This run uses the IHP SG13G2 PDK with a modified .lib file. The gates' delay, capacitance and power values were changed, so the results differ from those of the original IHP SG13G2. The other PDK files (.lef, .gds, wire RC) are unchanged.

<file path="config.mk">
export PLATFORM = ihp-sg13g2
export DESIGN_NAME = eth_tx_framer
export DESIGN_NICKNAME = d
export VERILOG_FILES = /design/src/rtl/eth_pkg.sv /design/src/rtl/crc32_d8.sv /design/src/rtl/eth_tx_framer.sv
export SDC_FILE = /design/constraint.sdc
export NUM_CORES = 1
export LEC_CHECK = 0
export BUFFER_PORTS_ARGS = -buffer_cell sg13g2_buf_4
export CAP_MARGIN = 20
export CORE_ASPECT_RATIO = 2
export CORE_UTILIZATION = 56
export CTS_BUF_LIST = sg13g2_buf_4
export DETAILED_ROUTE_END_ITERATION = 8
export GPL_TIMING_DRIVEN = 1
export HOLD_SLACK_MARGIN = 0.1
export LIB_FILES = /design/modified/sg13g2_stdcell_typ_1p20V_25C.lib
export PLACE_DENSITY = 0.75
export SYNTH_ARGS = -nofsm -noshare
export SYNTH_HDL_FRONTEND = slang
export SYNTH_SLANG_ARGS = --single-unit
</file>
<file path="constraint.sdc">
create_clock -name pclk -period 2.85 [get_ports pclk]
set_clock_uncertainty 0.1 [all_clocks]
set_input_delay 0.285 -clock pclk [delete_from_list [all_inputs] [get_ports pclk]]
set_output_delay 0.285 -clock pclk [all_outputs]
set_load 0.1 [all_outputs]
</file>
<file path="src/rtl/eth_pkg.sv">
// Shared definitions for the Ethernet transmit framer: FSM encoding, framing octets, CRC-32 constants.
package eth_pkg;

  typedef enum logic [2:0] {
    IDLE = 3'd0,
    PRE  = 3'd1,
    SFD  = 3'd2,
    DATA = 3'd3,
    PAD  = 3'd4,
    FCS  = 3'd5,
    DROP = 3'd6,
    IFG  = 3'd7
  } tx_state_e;

  localparam logic [7:0]  PREAMBLE_OCTET = 8'h55;
  localparam logic [7:0]  SFD_OCTET      = 8'hD5;
  localparam logic [31:0] CRC_POLY       = 32'hEDB88320;
  localparam logic [31:0] CRC_INIT       = 32'hFFFFFFFF;
  localparam logic [31:0] CRC_RESIDUE    = 32'hDEBB20E3;
  localparam int          CNT_W          = 11;

  function automatic logic [7:0] bitrev8(input logic [7:0] d);
    logic [7:0] r;
    for (int i = 0; i < 8; i++) r[i] = d[7-i];
    return r;
  endfunction

endpackage

</file>
<file path="src/rtl/crc32_d8.sv">
// One-octet step of the reflected CRC-32; purely combinational, the caller owns the register.
module crc32_d8
  import eth_pkg::*;
(
  input  logic [31:0] crc,
  input  logic [7:0]  data,
  output logic [31:0] crc_next
);

  always_comb begin
    crc_next = crc ^ {24'h0, data};
    for (int i = 0; i < 8; i++)
      crc_next = crc_next[0] ? ((crc_next >> 1) ^ CRC_POLY) : (crc_next >> 1);
  end

endmodule

</file>
<file path="src/rtl/eth_tx_framer.sv">
// Wraps an AXI-Stream payload into an Ethernet frame (preamble, SFD, pad, FCS, IFG) at one octet per strobe.
module eth_tx_framer
  import eth_pkg::*;
#(
  parameter int MIN_FRAME = 60,
  parameter bit PAD_EN    = 1'b1,
  parameter int IFG_BEATS = 12,
  parameter bit MSB_FIRST = 1'b1
) (
  input  logic       pclk,
  input  logic       reset,
  input  logic [7:0] s_tdata,
  input  logic       s_tvalid,
  input  logic       s_tlast,
  output logic       s_tready,
  output logic [7:0] m_tdata,
  output logic       m_tvalid,
  input  logic       m_tready,
  output logic       tx_busy,
  output logic       tx_underrun
);

  localparam logic [CNT_W-1:0] MIN_CNT  = CNT_W'(MIN_FRAME);
  localparam logic [7:0]       IFG_LAST = 8'(IFG_BEATS - 1);
  localparam logic [7:0]       PRE_LAST = 8'd5;

  tx_state_e        state, state_nx;
  logic [7:0]       oct_q, oct_nx;
  logic             vld_q, vld_nx;
  logic [CNT_W-1:0] cnt_q, cnt_nx, cnt_inc;
  logic [7:0]       beat_q, beat_nx;
  logic             bad_q, bad_nx;
  logic             und_nx;
  logic [31:0]      crc_q, crc_upd, fcs_word;
  logic [7:0]       crc_din, fcs_oct;
  logic             crc_clr, crc_en, go;

  crc32_d8 u_crc (.crc(crc_q), .data(crc_din), .crc_next(crc_upd));

  assign cnt_inc  = (cnt_q == {CNT_W{1'b1}}) ? cnt_q : cnt_q + 1'b1;
  // An aborted frame sends the raw register, i.e. the complement of the good FCS.
  assign fcs_word = bad_q ? crc_q : ~crc_q;
  assign fcs_oct  = fcs_word[{beat_q[1:0], 3'b000} +: 8];

  // State names the source of the octet loaded on the next strobe; the loaded octet is on the wire after it.
  always_comb begin
    state_nx = state;
    oct_nx   = oct_q;
    vld_nx   = vld_q;
    cnt_nx   = cnt_q;
    beat_nx  = beat_q;
    bad_nx   = bad_q;
    und_nx   = 1'b0;
    crc_clr  = 1'b0;
    crc_en   = 1'b0;
    crc_din  = 8'h00;
    s_tready = 1'b0;
    go       = 1'b0;
    unique case (state)
      IDLE: go = s_tvalid;
      PRE: if (m_tready) begin
        if (beat_q == PRE_LAST) begin
          state_nx = SFD;
          beat_nx  = '0;
        end else begin
          beat_nx = beat_q + 1'b1;
        end
      end
      SFD: if (m_tready) begin
        oct_nx   = SFD_OCTET;
        state_nx = DATA;
      end
      DATA: begin
        s_tready = m_tready;
        if (m_tready) begin
          if (s_tvalid) begin
            oct_nx  = s_tdata;
            crc_en  = 1'b1;
            crc_din = s_tdata;
            cnt_nx  = cnt_inc;
            if (s_tlast) begin
              state_nx = (PAD_EN && (cnt_inc < MIN_CNT)) ? PAD : FCS;
              beat_nx  = '0;
              bad_nx   = 1'b0;
            end
          end else begin
            und_nx   = 1'b1;
            oct_nx   = crc_q[7:0];
            bad_nx   = 1'b1;
            beat_nx  = 8'd1;
            state_nx = FCS;
          end
        end
      end
      PAD: if (m_tready) begin
        oct_nx = 8'h00;
        crc_en = 1'b1;
        cnt_nx = cnt_inc;
        if (cnt_inc >= MIN_CNT) begin
          state_nx = FCS;
          beat_nx  = '0;
        end
      end
      FCS: if (m_tready) begin
        if (beat_q == 8'd4) begin
          vld_nx   = 1'b0;
          oct_nx   = 8'h00;
          beat_nx  = '0;
          state_nx = bad_q ? DROP : IFG;
        end else begin
          oct_nx  = fcs_oct;
          beat_nx = beat_q + 1'b1;
        end
      end
      DROP: begin
        s_tready = 1'b1;
        if (s_tvalid && s_tlast) begin
          state_nx = IFG;
          beat_nx  = '0;
        end
      end
      IFG: if (m_tready) begin
        if (beat_q == IFG_LAST) begin
          // Chain straight into the next preamble so the gap never grows past IFG_BEATS.
          go       = s_tvalid;
          state_nx = IDLE;
        end else begin
          beat_nx = beat_q + 1'b1;
        end
      end
      default: state_nx = IDLE;
    endcase
    if (go) begin
      state_nx = PRE;
      oct_nx   = PREAMBLE_OCTET;
      vld_nx   = 1'b1;
      cnt_nx   = '0;
      beat_nx  = '0;
      bad_nx   = 1'b0;
      crc_clr  = 1'b1;
    end
  end

  always_ff @(posedge pclk) begin
    if (reset) begin
      state       <= IDLE;
      oct_q       <= 8'h00;
      vld_q       <= 1'b0;
      cnt_q       <= '0;
      beat_q      <= '0;
      bad_q       <= 1'b0;
      tx_underrun <= 1'b0;
      crc_q       <= CRC_INIT;
    end else begin
      state       <= state_nx;
      oct_q       <= oct_nx;
      vld_q       <= vld_nx;
      cnt_q       <= cnt_nx;
      beat_q      <= beat_nx;
      bad_q       <= bad_nx;
      tx_underrun <= und_nx;
      crc_q       <= crc_clr ? CRC_INIT : (crc_en ? crc_upd : crc_q);
    end
  end

  assign m_tvalid = vld_q;
  assign m_tdata  = MSB_FIRST ? bitrev8(oct_q) : oct_q;
  assign tx_busy  = (state != IDLE);

endmodule
</file>
<file path="ihp-sg13g2_excerpts/config.mk">
# From ihp-sg13g2/config.mk (excerpt)
# A value set with ?= is a default, which the design's own settings replace.
export DONT_USE_CELLS += \
sg13g2_lgcp_1 \
sg13g2_sighold \
sg13g2_slgcp_1 \
sg13g2_dfrbp_2
export IO_PLACER_V ?= Metal2
export IO_PLACER_H ?= Metal3
export CORE_MARGIN ?= 17.5
export PLACE_DENSITY ?= 0.65
export MIN_ROUTING_LAYER    ?= Metal2
export MAX_ROUTING_LAYER    ?= Metal5
</file>
<file path="ihp-sg13g2_excerpts/tech.lef">
# From ihp-sg13g2/lef/sg13g2_tech.lef (excerpt)
LAYER Metal2
  TYPE ROUTING ;
  DIRECTION VERTICAL ;
  PITCH 0.48 ;
  WIDTH 0.20 ;
END Metal2
LAYER Metal3
  TYPE ROUTING ;
  DIRECTION HORIZONTAL ;
  PITCH 0.42 ;
  WIDTH 0.20 ;
END Metal3
LAYER Metal4
  TYPE ROUTING ;
  DIRECTION VERTICAL ;
  PITCH 0.48 ;
  WIDTH 0.20 ;
END Metal4
LAYER Metal5
  TYPE ROUTING ;
  DIRECTION HORIZONTAL ;
  PITCH 0.42 ;
  WIDTH 0.20 ;
END Metal5
# From ihp-sg13g2/lef/sg13g2_stdcell.lef (excerpt)
SITE CoreSite
  CLASS CORE ;
  SIZE 0.48 BY 3.78 ;
END CoreSite
</file>
<file path="ihp-sg13g2_excerpts/setRC.tcl">
# From ihp-sg13g2/setRC.tcl (excerpt)
# Resistance in kohm and capacitance in pF, per um of wire. Final timing uses extracted values instead.
set_layer_rc -layer Metal2 -resistance 2.53519E-03 -capacitance 1.69121E-04
set_layer_rc -layer Metal3 -resistance 1.54329E-03 -capacitance 1.82832E-04
set_layer_rc -layer Metal4 -resistance 6.31424E-04 -capacitance 1.66454E-04
set_layer_rc -layer Metal5 -resistance 6.84051E-04 -capacitance 8.57431E-05
set_wire_rc -signal -resistance 2.07259E-03 -capacitance 1.73072E-04
set_wire_rc -clock -resistance 2.48603E-03 -capacitance 1.44812E-04
</file>
<file path="ihp-sg13g2_excerpts/modified/cells.lib">
/* Modified .lib (not the original IHP SG13G2 values) */
/* An excerpt, not the whole library; the values are the modified ones that the flow read. It holds,
   for a selection of cell families, the type with the most instances after synthesis (run 1). Some
   cells of the worst setup path after layout (run 1) are included. Some of that path's arcs have
   their delay table, with only the index points near the path's slews and loads. Of an arc's
   conditions, only those that set its delay on the path are kept. The other tables are samples, cut
   to their first index points. Other cells, attributes and tables are omitted. */
/* /design/modified/sg13g2_stdcell_typ_1p20V_25C.lib (modified) */
library (sg13g2_stdcell_typ_1p20V_25C) {
  delay_model : table_lookup;
  capacitive_load_unit (1,pf);
  leakage_power_unit : "1pW";
  time_unit : "1ns";
  voltage_unit : "1V";
  nom_voltage : 1.2;
  power_lut_template (POWER_7x7ds1) {
    variable_1 : input_transition_time;
    variable_2 : total_output_net_capacitance;
  }
  lu_table_template (TIMING_DELAY_7x7ds1) {
    variable_1 : input_net_transition;
    variable_2 : total_output_net_capacitance;
  }
  power_lut_template (passive_POWER_7x1ds1) {
    variable_1 : input_transition_time;
  }
  cell (sg13g2_a21oi_1) {
    area : 9.072;
    cell_leakage_power : 87.0025;
    pin (Y) {
      direction : "output";
      function : "!((A1*A2)+B1)";
      timing () {
        related_pin : "A1";
        timing_sense : negative_unate;
        timing_type : combinational;
        cell_rise (TIMING_DELAY_7x7ds1) {
          index_1 ("0.0186, 0.0966");
          index_2 ("0.001, 0.0234");
          values ( \
            "0.0605142, 0.230527", \
            "0.0937157, 0.272399" \
          );
        }
      }
    }
    pin (A1) {
      direction : "input";
      capacitance : 0.00286322;
    }
    pin (A2) {
      direction : "input";
      capacitance : 0.00289702;
    }
    pin (B1) {
      direction : "input";
      capacitance : 0.00273438;
    }
  }
  cell (sg13g2_and2_1) {
    area : 9.072;
    cell_leakage_power : 104.584;
    pin (X) {
      direction : "output";
      function : "(A*B)";
      timing () {
        related_pin : "A";
        timing_sense : positive_unate;
        timing_type : combinational;
        cell_rise (TIMING_DELAY_7x7ds1) {
          index_1 ("0.0186, 0.0966");
          index_2 ("0.001, 0.0234");
          values ( \
            "0.0702754, 0.143187", \
            "0.104396, 0.17834" \
          );
        }
      }
    }
    pin (A) {
      direction : "input";
      capacitance : 0.00355958;
    }
    pin (B) {
      direction : "input";
      capacitance : 0.00355057;
    }
  }
  cell (sg13g2_buf_1) {
    area : 7.2576;
    cell_leakage_power : 103.698;
    pin (X) {
      direction : "output";
      function : "A";
    }
    pin (A) {
      direction : "input";
      capacitance : 0.00319138;
    }
  }
  cell (sg13g2_buf_4) {
    area : 14.5152;
    pin (X) {
      direction : "output";
      function : "A";
      timing () {
        related_pin : "A";
        timing_sense : positive_unate;
        timing_type : combinational;
        cell_fall (TIMING_DELAY_7x7ds1) {
          index_1 ("0.0186, 0.0966");
          index_2 ("0.001, 0.0936");
          values ( \
            "0.0967891, 0.196301", \
            "0.15476, 0.255835" \
          );
        }
      }
    }
    pin (A) {
      direction : "input";
      capacitance : 0.00522003;
    }
  }
  cell (sg13g2_dfrbpq_1) {
    area : 48.9888;
    cell_leakage_power : 464.57;
    pin (Q) {
      direction : "output";
      function : "IQ";
    }
    pin (CLK) {
      direction : "input";
      capacitance : 0.00384986;
      internal_power () {
        rise_power (passive_POWER_7x1ds1) {
          index_1 ("0.0186, 0.0966, 0.174");
          values ( \
            "0.010384, 0.0100209, 0.0100457" \
          );
        }
      }
    }
    pin (D) {
      direction : "input";
      capacitance : 0.00197327;
    }
    pin (RESET_B) {
      direction : "input";
      capacitance : 0.00707046;
    }
    ff (IQ,IQN) {
      clear : "RESET_B'";
      clocked_on : "CLK";
      next_state : "D";
    }
  }
  cell (sg13g2_dfrbpq_2) {
    area : 50.8032;
    pin (Q) {
      direction : "output";
      function : "IQ";
      timing () {
        related_pin : "CLK";
        timing_sense : non_unate;
        timing_type : rising_edge;
        cell_rise (TIMING_DELAY_7x7ds1) {
          index_1 ("0.0186, 0.0966, 0.174");
          index_2 ("0.001, 0.0468");
          values ( \
            "0.296438, 0.423464", \
            "0.3629, 0.489909", \
            "0.408366, 0.535347" \
          );
        }
      }
    }
    pin (CLK) {
      direction : "input";
      capacitance : 0.00386289;
    }
    pin (D) {
      direction : "input";
      capacitance : 0.00197836;
    }
    pin (RESET_B) {
      direction : "input";
      capacitance : 0.0071317;
    }
    ff (IQ,IQN) {
      clear : "RESET_B'";
      clocked_on : "CLK";
      next_state : "D";
    }
  }
  cell (sg13g2_inv_1) {
    area : 5.4432;
    cell_leakage_power : 85.0543;
    pin (Y) {
      direction : "output";
      function : "!(A)";
      timing () {
        related_pin : "A";
        timing_sense : negative_unate;
        timing_type : combinational;
        cell_rise (TIMING_DELAY_7x7ds1) {
          index_1 ("0.0186, 0.0966");
          index_2 ("0.001, 0.0234");
          values ( \
            "0.0236494, 0.0976314", \
            "0.0458084, 0.146486" \
          );
        }
      }
    }
    pin (A) {
      direction : "input";
      capacitance : 0.00272408;
    }
  }
  cell (sg13g2_mux2_1) {
    area : 18.144;
    cell_leakage_power : 268.51;
    pin (X) {
      direction : "output";
      function : "(!S*A0)+(S*A1)";
      timing () {
        related_pin : "A0";
        timing_sense : positive_unate;
        timing_type : combinational;
        cell_rise (TIMING_DELAY_7x7ds1) {
          index_1 ("0.0186, 0.0966, 0.174");
          index_2 ("0.001, 0.0234");
          values ( \
            "0.0925374, 0.175255", \
            "0.134134, 0.217242", \
            "0.162441, 0.246594" \
          );
        }
      }
    }
    pin (A0) {
      direction : "input";
      capacitance : 0.00392058;
    }
    pin (A1) {
      direction : "input";
      capacitance : 0.0040673;
    }
    pin (S) {
      direction : "input";
      capacitance : 0.00712094;
    }
  }
  cell (sg13g2_nand2_1) {
    area : 7.2576;
    cell_leakage_power : 53.6221;
    pin (Y) {
      direction : "output";
      function : "!(A*B)";
      internal_power () {
        related_pin : "B";
        rise_power (POWER_7x7ds1) {
          index_1 ("0.0186, 0.0966");
          index_2 ("0.001, 0.0234");
          values ( \
            "0.00141943, 0.00152679", \
            "0.00130842, 0.00142773" \
          );
        }
      }
    }
    pin (A) {
      direction : "input";
      capacitance : 0.00328996;
    }
    pin (B) {
      direction : "input";
      capacitance : 0.00339506;
    }
  }
  cell (sg13g2_nand3_1) {
    area : 9.072;
    pin (Y) {
      direction : "output";
      function : "!(A*B*C)";
      timing () {
        related_pin : "B";
        timing_sense : negative_unate;
        timing_type : combinational;
        cell_fall (TIMING_DELAY_7x7ds1) {
          index_1 ("0.0186, 0.0966");
          index_2 ("0.001, 0.0234");
          values ( \
            "0.061312, 0.216939", \
            "0.091196, 0.256525" \
          );
        }
      }
    }
    pin (A) {
      direction : "input";
      capacitance : 0.00328294;
    }
    pin (B) {
      direction : "input";
      capacitance : 0.00343082;
    }
    pin (C) {
      direction : "input";
      capacitance : 0.00339625;
    }
  }
  cell (sg13g2_nor2_1) {
    area : 7.2576;
    cell_leakage_power : 110.288;
    pin (Y) {
      direction : "output";
      function : "!(A+B)";
    }
    pin (A) {
      direction : "input";
      capacitance : 0.00334475;
    }
    pin (B) {
      direction : "input";
      capacitance : 0.00321097;
    }
  }
  cell (sg13g2_nor3_2) {
    area : 16.3296;
    pin (Y) {
      direction : "output";
      function : "!(A+B+C)";
      timing () {
        related_pin : "A";
        timing_sense : negative_unate;
        timing_type : combinational;
        cell_rise (TIMING_DELAY_7x7ds1) {
          index_1 ("0.0186, 0.0966, 0.174");
          index_2 ("0.001, 0.0468");
          values ( \
            "0.12428, 0.488633", \
            "0.168905, 0.53733", \
            "0.1954, 0.576022" \
          );
        }
      }
    }
    pin (A) {
      direction : "input";
      capacitance : 0.00633566;
    }
    pin (B) {
      direction : "input";
      capacitance : 0.00632698;
    }
    pin (C) {
      direction : "input";
      capacitance : 0.00612904;
    }
  }
  cell (sg13g2_o21ai_1) {
    area : 9.072;
    cell_leakage_power : 78.5168;
    pin (Y) {
      direction : "output";
      function : "!((A1+A2)*B1)";
      timing () {
        related_pin : "A2";
        timing_sense : negative_unate;
        timing_type : combinational;
        cell_rise (TIMING_DELAY_7x7ds1) {
          index_1 ("0.0186, 0.0966");
          index_2 ("0.001, 0.0234, 0.039");
          values ( \
            "0.0906499, 0.335364, 0.501791", \
            "0.136241, 0.390588, 0.55756" \
          );
        }
      }
    }
    pin (A1) {
      direction : "input";
      capacitance : 0.00455159;
    }
    pin (A2) {
      direction : "input";
      capacitance : 0.00450981;
    }
    pin (B1) {
      direction : "input";
      capacitance : 0.004333;
    }
  }
  cell (sg13g2_or2_1) {
    area : 9.072;
    cell_leakage_power : 143.619;
    pin (X) {
      direction : "output";
      function : "(A+B)";
      timing () {
        related_pin : "A";
        timing_sense : positive_unate;
        timing_type : combinational;
        cell_rise (TIMING_DELAY_7x7ds1) {
          index_1 ("0.0186, 0.0966, 0.174");
          index_2 ("0.001, 0.0234, 0.039");
          values ( \
            "0.055803, 0.121118, 0.164116", \
            "0.0925951, 0.158428, 0.201479", \
            "0.116322, 0.183015, 0.226026" \
          );
        }
      }
    }
    pin (A) {
      direction : "input";
      capacitance : 0.0025675;
    }
    pin (B) {
      direction : "input";
      capacitance : 0.002389;
    }
  }
  cell (sg13g2_tiehi) {
    area : 7.2576;
    cell_leakage_power : 40.6463;
    pin (L_HI) {
      direction : "output";
      function : "1";
    }
  }
  cell (sg13g2_xnor2_1) {
    area : 14.5152;
    cell_leakage_power : 120.756;
    pin (Y) {
      direction : "output";
      function : "!(A^B)";
      timing () {
        related_pin : "B";
        timing_sense : positive_unate;
        timing_type : combinational;
        when : "A";
        cell_fall (TIMING_DELAY_7x7ds1) {
          index_1 ("0.174, 0.3294");
          index_2 ("0.001, 0.0234");
          values ( \
            "0.16841, 0.296417", \
            "0.208649, 0.340219" \
          );
        }
      }
      timing () {
        related_pin : "B";
        timing_sense : non_unate;
        timing_type : combinational;
        cell_rise (TIMING_DELAY_7x7ds1) {
          index_1 ("0.174, 0.3294");
          index_2 ("0.001, 0.0234, 0.039, 0.0648");
          values ( \
            "0.125803, 0.338171, 0.461402, 0.662224", \
            "0.158231, 0.419172, 0.553778, 0.760253" \
          );
        }
      }
      internal_power () {
        related_pin : "B";
        rise_power (POWER_7x7ds1) {
          index_1 ("0.0186, 0.0966, 0.174");
          index_2 ("0.001, 0.0234");
          values ( \
            "0.00628418, 0.00625806", \
            "0.0060178, 0.00614234", \
            "0.00602221, 0.00615336" \
          );
        }
      }
    }
    pin (A) {
      direction : "input";
      capacitance : 0.00781429;
    }
    pin (B) {
      direction : "input";
      capacitance : 0.00707275;
    }
  }
}
</file>
(results with the modified .lib)
; ---- Cells and area after synthesis (run 1), for the excerpt's cell types
[synth_cells_by_type]
columns = lib_cell, n, total_area_um2
row1 = xnor2_1, 73, 1059.6
row2 = dfrbpq_1, 65, 3184.3
row3 = nand2_1, 58, 420.9
row4 = nor2_1, 49, 355.6
row5 = nand3_1, 39, 353.8
row6 = buf_1, 31, 225.0
row7 = o21ai_1, 27, 244.9
row8 = a21oi_1, 26, 235.9
row9 = inv_1, 18, 98.0
row10 = and2_1, 11, 99.8
row11 = mux2_1, 9, 163.3
row12 = or2_1, 5, 45.4
row13 = nor3_2, 4, 65.3
row14 = buf_4, 2, 29.0
row15 = tiehi, 1, 7.3
row16 = other types (19), 132, 1759.5
row17 = total, 550, 8347.6

; ---- Worst setup path after layout (run 1), arc by arc
; With extracted wires. A load is pins plus wire; the timer also models wire resistance, so a delay can differ from the table's value at that load.
[layout_path_start]
path_kind = reg-to-reg
launch_clk_at_ns = 0.5522
[layout_arcs]
columns = lib_cell, arc, edge_in_out, input_wire_delay_ns, input_transition_ns, load_cap_pF, cell_delay_ns, t_out_ns
row1 = dfrbpq_2, CLK -> Q, rise -> rise, 0.0000, 0.0901, 0.0189, 0.4069, 0.9591
row2 = nand3_1, B -> Y, rise -> fall, 0.0002, 0.0898, 0.0062, 0.1268, 1.0861
row3 = buf_4, A -> X, fall -> fall, 0.0001, 0.0935, 0.0496, 0.2048, 1.2909
row4 = nor3_2, A -> Y, fall -> rise, 0.0011, 0.0818, 0.0099, 0.2318, 1.5239
row5 = xnor2_1, B -> Y, rise -> rise, 0.0001, 0.1939, 0.0322, 0.4190, 1.9430
row6 = xor2_1, B -> X, rise -> rise, 0.0005, 0.3999, 0.0259, 0.4370, 2.3805
row7 = xor2_1, B -> X, rise -> fall, 0.0003, 0.3531, 0.0109, 0.2524, 2.6332
row8 = xnor2_1, B -> Y, fall -> fall, 0.0002, 0.1815, 0.0048, 0.1923, 2.8256
row9 = o21ai_1, A2 -> Y, fall -> rise, 0.0000, 0.0877, 0.0029, 0.1524, 2.9780
[layout_capture]
arrival_time_ns = 2.9781
t_required_ns = 3.0680
slack_ns = 0.0900

(results with the modified .lib)
==> impl_results.md, run 1 <==
- Fin Setup TNS: 0 ps
- Register Area: 3190 um^2
- Worst-Skew Late Latency: 560 ps
- CP max-delay cell: xor2_1
- First drt pass iteration count: 4
- Dpl cell area: 9551 um^2
- Hold Path Class: in2reg
- Global-route wire length before repair: 28.42 mm
- WHS Path Cells: 4
- Slew HR: 79.37%
- Area growth syn-to-layout: 22.78%
- Violated checks: fanout limit
- Max-cap viol count: 0
- Reg-to-Reg End: crc_q[25]
- Worst Path Required: 3070 ps
- CP arrival: 2980 ps
- Avg Cell Area, Syn: 15.18 um^2
- Hold Path End: crc_q[4]
- Max Clk Rate: 0.3623 GHz
- Via density: 6.244
- Die X: 121.3 um
- Hpwl dp: 14.52 mm
- R2R Setup Slk: 90 ps
- Yosys warning total: 1
- Post-Syn Area: 8348 um^2
- I/O Pins: 25
- Ys flop type: dfrbpq_1
- WP buf/inv: 1
- Sequential fraction of the synthesis area: 38.15%
- Finished Cell Area: 10250 um^2
- Gpl congestion: 0.4895
- CP delay by family, top: XOR/XNOR gates
- Yosys cell types: 34
- Cell with the most instances after synthesis: xnor2_1
- Pin count of the biggest net entering global routing: 17
- Pleak: 251.6 nW
- RSZ-0062 raised after global routing: true
- Commonest cells in the netlist: 73 x xnor2_1, 65 x dfrbpq_1, 58 x nand2_1
- Yosys top cell area share: 38.15%
- Starting Density: 57.12%
- Routed WL: 18.56 mm
- Fill cells: 727
- Gr usage total: 10.41%
- Slowest cell delay on critical path: 440 ps
- Clock buffer depth: 2
- Std cell rows: 45
- Total CTS buffers: 17
- Port bufs: 24
- Synth Register Bits: 65
- Crit Path Category: reg2reg
- Die area: 25200 um^2
- Routed len/inst: 25.32 um
- Root buf cell: buf_4
- GRT Residual Overflow: 0
- Clock sink count: 65
- Post-layout min period: 2760 ps
- DRC: 0
- H-Tree Depth: 4
- Via count: 4577
- Worst r2r path cells: 8
- Power, Total: 1.786 mW
- Well-Tap Cells: 0
- Reg2reg start: state[1]
- Max IR drop VDD: 2087 uV
- Fin. Hold Viols: 0
- Vias in the first global route: 4204
- PwrDens: 174.3 nW/um^2
- Dominant cell type by area after synthesis: dfrbpq_1
- 1st-iter DRT viols: 368
- Area contributors post-synth: dfrbpq_1 38%, xnor2_1 13%, nand2_1 5.0%, nor2_1 4.3%, nand3_1 4.2%
- Status: finished, violations left
- Crit. End Element: flip-flop
- Pre-CTS WS: 6.612 ps
- Die Y: 207.7 um
- NumNets Final: 733
- Slew @ Worst Pin: 517.2 ps
- Fin crit share: 96.84%
- CTS tree: done
- Clk slew on worst S/H paths: 90 ps
- Antenna diode count: 0
- CP cell instances: nand3_1 -> buf_4 -> nor3_2 -> xnor2_1 -> xor2_1 -> xor2_1 -> xnor2_1 -> o21ai_1
- HP Start: reset
- Final setup violating endpoints: 0
- Core area: 14620 um^2
- CP Launch Type: flip-flop
- Min setup slack post-route: 89.95 ps
- Detail Route Antenna Nets: 0
- Multi-input gate area: 4761 um^2
- Initial antenna violation count: 0
- Slew Limit Fails: 0
- Final core utilization: 70.13%
- Cells after synthesis: 550
- Max-fanout violation count: 1
- Max FO, Critical Path: 7
- Share of cells above drive strength 1: 14.60%
[kinds of logic after synthesis]
| group | share of synthesized area, % |
|---|---|
| AND/OR/NAND/NOR | 25.30 |
| flip-flops | 38.15 |
| AO/OA/AOI/OAI | 9.189 |
| XOR/XNOR | 16.17 |
| other | 0.08694 |
| multiplexers | 5.608 |
| buffers and inverters | 5.499 |
[layout make-up]
cell class                 instances  share of cell area [%]
inverter                          18                  0.9736
clock buffer                      32                   4.532
sequential                        65                   31.12
timing repair buffer             127                   12.32
tie                               65                   4.603
multi-input combinational        426                   46.45
[how the worst max path moves through the flow]
stage / startpoint / cells past startpoint / end / slack (ps)
global placement: state[2] / 8 / beat_q[6] / -80
detailed placement: state[2] / 7 / crc_q[10] / 7
CTS: state[1] / 10 / beat_q[0] / 20
floorplan: state[1] / 9 / crc_q[22] / 90
finish: state[1] / 8 / crc_q[25] / 90
global route: state[1] / 8 / crc_q[25] / -100
[state kept, by name (all words and copies together), names as in the netlist]
name         cells
m_tvalid         1
beat_q           8
crc_q           32
state            3
tx_underrun      1
cnt_q           11
oct_q            8
bad_q            1
[placed cells by master (no fill, tap or decap)]
cell           netlist  layout
mux4_1               8       8
nand2b_1            12      10
nand3b_1             2       2
and4_1               3       3
buf_2                4      20
nor3_1              21      21
tiehi                1      65
nand3_1             39      39
a221oi_1             9       9
or2_1                5       5
nand2b_2             1       3
inv_2                0       1
nand2_1             58      58
a22oi_1             12      12
dfrbpq_1            65      62
inv_1               18      17
and2_1              11      11
or4_1                2       2
and3_1               3       3
nor2_2               0       5
a21oi_2              0       1
xnor2_1             73      73
nor2_1              49      44
buf_1               31      72
mux2_1               9       9
nor4_2               1       3
o21ai_1             27      27
xor2_1              20      20
buf_8                3       5
nor4_1               6       4
a21o_1               2       2
nor2b_1             10       8
dlygate4sd3_1        0       3
dfrbpq_2             0       3
nand4_1             12      12
nor2b_2              1       3
a21oi_1             26      25
nor3_2               4       4
buf_4                2      59
[worst register-to-register path: cells and delay by family (launching register included)]
kind / cells / stage delay (ps)
and+or+nand+nor: 2 / 360
xor gates and xnor gates: 4 / 1300
DFF: 1 / 410
buffers and inverters: 1 / 200
AOI/OAI and AO/OA: 1 / 150
[where the power goes]
group	internal [mW]	switching, mW
Sequential	1.09	0.00432
Clock	0.216	0.321
Combinational	0.0387	0.113
[routing by layer]
metal	track usage, %	wire [um]
Metal2	31.42	10700
Metal3	11.51	5930
Metal4	0.8919	1909
Metal5	0	20
[repair_timing]
item | CTS | global route
gates resized for setup | 5 | 25
endpoints found under the setup margin | 22 | 57
hold endpoints to repair | 2 | 1
pin swaps | 0 | 9
hold buffers | 2 | 1
setup buffers | 1 | 8
[metrics by stage]
step | std cells | hold slack [ps]
after floorplan | 614 | 397.6
after global placement | 689 | 428.0
after detailed placement | 689 | 438.8
after CTS | 724 | 125.5
after global routing | 733 | 178.2
final | 733 | 216.3
Note: power is estimated with default switching activity, not from simulation.
==> run 2, diff against run 1 <==
--- a/config.mk
+++ b/config.mk
@@ -7,14 +7,16 @@
 export LEC_CHECK = 0
 export BUFFER_PORTS_ARGS = -buffer_cell sg13g2_buf_4
 export CAP_MARGIN = 20
-export CORE_ASPECT_RATIO = 2
-export CORE_UTILIZATION = 56
+export CELL_PAD_IN_SITES_DETAIL_PLACEMENT = 0
+export CELL_PAD_IN_SITES_GLOBAL_PLACEMENT = 1
+export CORE_ASPECT_RATIO = 1.75
+export CORE_UTILIZATION = 46
 export CTS_BUF_LIST = sg13g2_buf_4
 export DETAILED_ROUTE_END_ITERATION = 8
 export GPL_TIMING_DRIVEN = 1
 export HOLD_SLACK_MARGIN = 0.1
 export LIB_FILES = /design/modified/sg13g2_stdcell_typ_1p20V_25C.lib
-export PLACE_DENSITY = 0.75
+export PLACE_DENSITY = 0.77
 export SYNTH_ARGS = -nofsm -noshare
 export SYNTH_HDL_FRONTEND = slang
 export SYNTH_SLANG_ARGS = --single-unit
(results with the modified .lib)
==> run 2 against run 1 <==
  * The run still ends with fanout limit unresolved
  * Clock power is 0.7% lower
  * Fmax is 1.4% higher
  * Clock-buffer cell count stayed put
  * Sequential share of layout area is 0.13 points higher
  * Routed wire length is 0.55% lower
  * Critical path type unchanged
==> impl_results.md, run 2 (synthesis results as in run 1) <==
- Status: finished, violations left
- Violated checks: fanout limit
- Global-route wire length before repair: 28.39 mm
- Core area: 17610 um^2
- Vias in the first global route: 4183
- Most frequent cells in the layout: 73 x xnor2_1, 73 x buf_1, 65 x tiehi, 60 x dfrbpq_1, 59 x buf_4
- Slew Limit Fails: 0
- Fin crit share: 95.49%
- Post-layout min period: 2722 ps
- Total CTS buffers: 17
- Fin. Hold Viols: 0
- CP arrival: 2900 ps
- Hpwl dp: 14.85 mm
- Reg2reg start: state[1]
- Clock buffer depth: 2
- CP Launch Type: flip-flop
- Routed WL: 18.46 mm
- Fin Setup TNS: 0 ps
- Max FO, Critical Path: 7
- Hold Path Class: in2reg
- CTS tree: done
- Flop pwr share: 61.7%
- Detail Route Antenna Nets: 0
- Clock sink count: 65
- Gr usage total: 8.846%
- Switching Share: 24.32%
- P_sw: 432.8 uW
- Clock Power Share: 30.0%
- Max-cap viol count: 0
- CP startpoint: state[1]
- Max reg flops: 32
- Die X: 136.8 um
- R2R Setup Slk: 130 ps
- Root buf cell: buf_4
- Slew HR: 79.96%
- Max Clk Rate: 0.3674 GHz
- Routed len/inst: 25.25 um
- Antenna diode count: 0
- Top Registers: crc_q (32), cnt_q (11)
- Final core utilization: 58.02%
- Clk slew on worst S/H paths: 90 ps
- Most flop-heavy register: crc_q
- GRT Residual Overflow: 0
- Power, Total: 1.780 mW
- DRC: 0
- Max-fanout violation count: 1
- RSZ-0062 raised after global routing: true
- Finished Cell Area: 10220 um^2
- Area growth syn-to-layout: 22.39%
- Starting Density: 47.40%
- Initial antenna violation count: 0
- Pin count of the biggest net entering global routing: 17
- Reg-to-Reg End: crc_q[21]
- Crit. End Element: flip-flop
- Metal3 WL post-DR: 6.303 mm
- NumNets Final: 731
- First drt pass iteration count: 4
- Crit Path Category: reg2reg
- Max IR drop VDD: 2939 uV
- Worst r2r path cells: 8
- Std cell rows: 46
- DR top layer: Metal4
- PwrDens: 174.2 nW/um^2
- Dpl cell area: 9536 um^2
- Die area: 29170 um^2
- Die Y: 213.2 um
- Worst Path Required: 3030 ps
- P_int: 1.346 mW
- Critical Path Sink: crc_q[21]
- Slew @ Worst Pin: 502.4 ps
- Via density: 5.926
- Metal2 Wirelength: 10.92 mm
- Comb pwr share: 8.3%
- H-Tree Depth: 4
- Gpl congestion: 0.4905
- I/O Pins: 25
- Final setup violating endpoints: 0
- Share of cells above drive strength 1: 14.64%
- Pleak: 377.5 nW
- 1st-iter DRT viols: 350
- Well-Tap Cells: 0
- Port bufs: 24
- Via count: 4332
- Hold slack: 126.4 ps
- Worst-Skew Late Latency: 540 ps
- WL Metal4: 1.232 mm
run 2: cell types whose count changed in the layout (fill, tap and decap cells not counted):
| cell | before | now |
|---|---|---|
| dlygate4sd3_1 | 3 | 1 |
| nor2b_1 | 8 | 9 |
| dfrbpq_2 | 3 | 5 |
| nand2b_1 | 10 | 11 |
| buf_1 | 72 | 73 |
| nand2b_2 | 3 | 2 |
| dfrbpq_1 | 62 | 60 |
| nor3_1 | 21 | 20 |
| nor3_2 | 4 | 5 |
| nor2b_2 | 3 | 2 |
| buf_2 | 20 | 19 |
run 2: critical path, cell delays in order, from the launching register on:
cell      delay [ps]
dfrbpq_2         420
nand3_1          170
buf_4            220
nor3_2           250
xnor2_1          380
xnor2_1          360
xnor2_1          230
xnor2_1          160
o21ai_1          170
run 2: area by class of cell:
type | count | area (um^2)
tie cells | 65 | 471.7
repair buffers | 125 | 1228
flip-flops and latches | 65 | 3193
inverters | 18 | 99.79
clock buffers | 32 | 464.5
fillers | 1002 | 7394
multi-input cells | 426 | 4759
run 2: metal layers:
metal	track usage, %	up-vias
Metal5	0	-
Metal4	0.7586	0
Metal3	10.44	157
Metal2	26.61	1947
Metal1	-	2228
run 2: worst min-delay path by stage:
stage | depth (start not counted) | start | slack [ps] | end
6_report | 4 | s_tlast | 130 | bad_q
5_1_grt | 4 | m_tready | 130 | m_tvalid
4_1_cts | 4 | s_tlast | 110 | bad_q
3_5_place_dp | 2 | cnt_q[2] | 440 | cnt_q[2]
3_3_place_gp | 2 | cnt_q[9] | 430 | cnt_q[9]
2_1_floorplan | 2 | cnt_q[9] | 400 | cnt_q[9]
run 2: repair_timing:
item                                    in CTS  in global routing
setup buffers                                5                  5
gates resized for setup                      4                 25
hold buffers                                 1                  0
hold endpoints to repair                     1                  0
pin swaps                                    2                 12
endpoints found under the setup margin      29                 54
run 2: power by group through the flow:
stage	Combinational, mW	Sequential [mW]	Clock, mW
floorplan	0.0750	1.14	0
global placement	0.141	1.12	0
detailed placement	0.142	1.12	0
CTS	0.143	1.10	0.552
global route	0.161	1.10	0.591
finish	0.148	1.10	0.533
run 2: stage by stage:
step / instances / worst slack, ps
2_1_floorplan: 614 / 85.76
5_1_grt: 731 / -89.83
4_1_cts: 726 / -10.77
3_3_place_gp: 688 / -133.6
3_5_place_dp: 688 / -102.0
6_report: 731 / 128.5
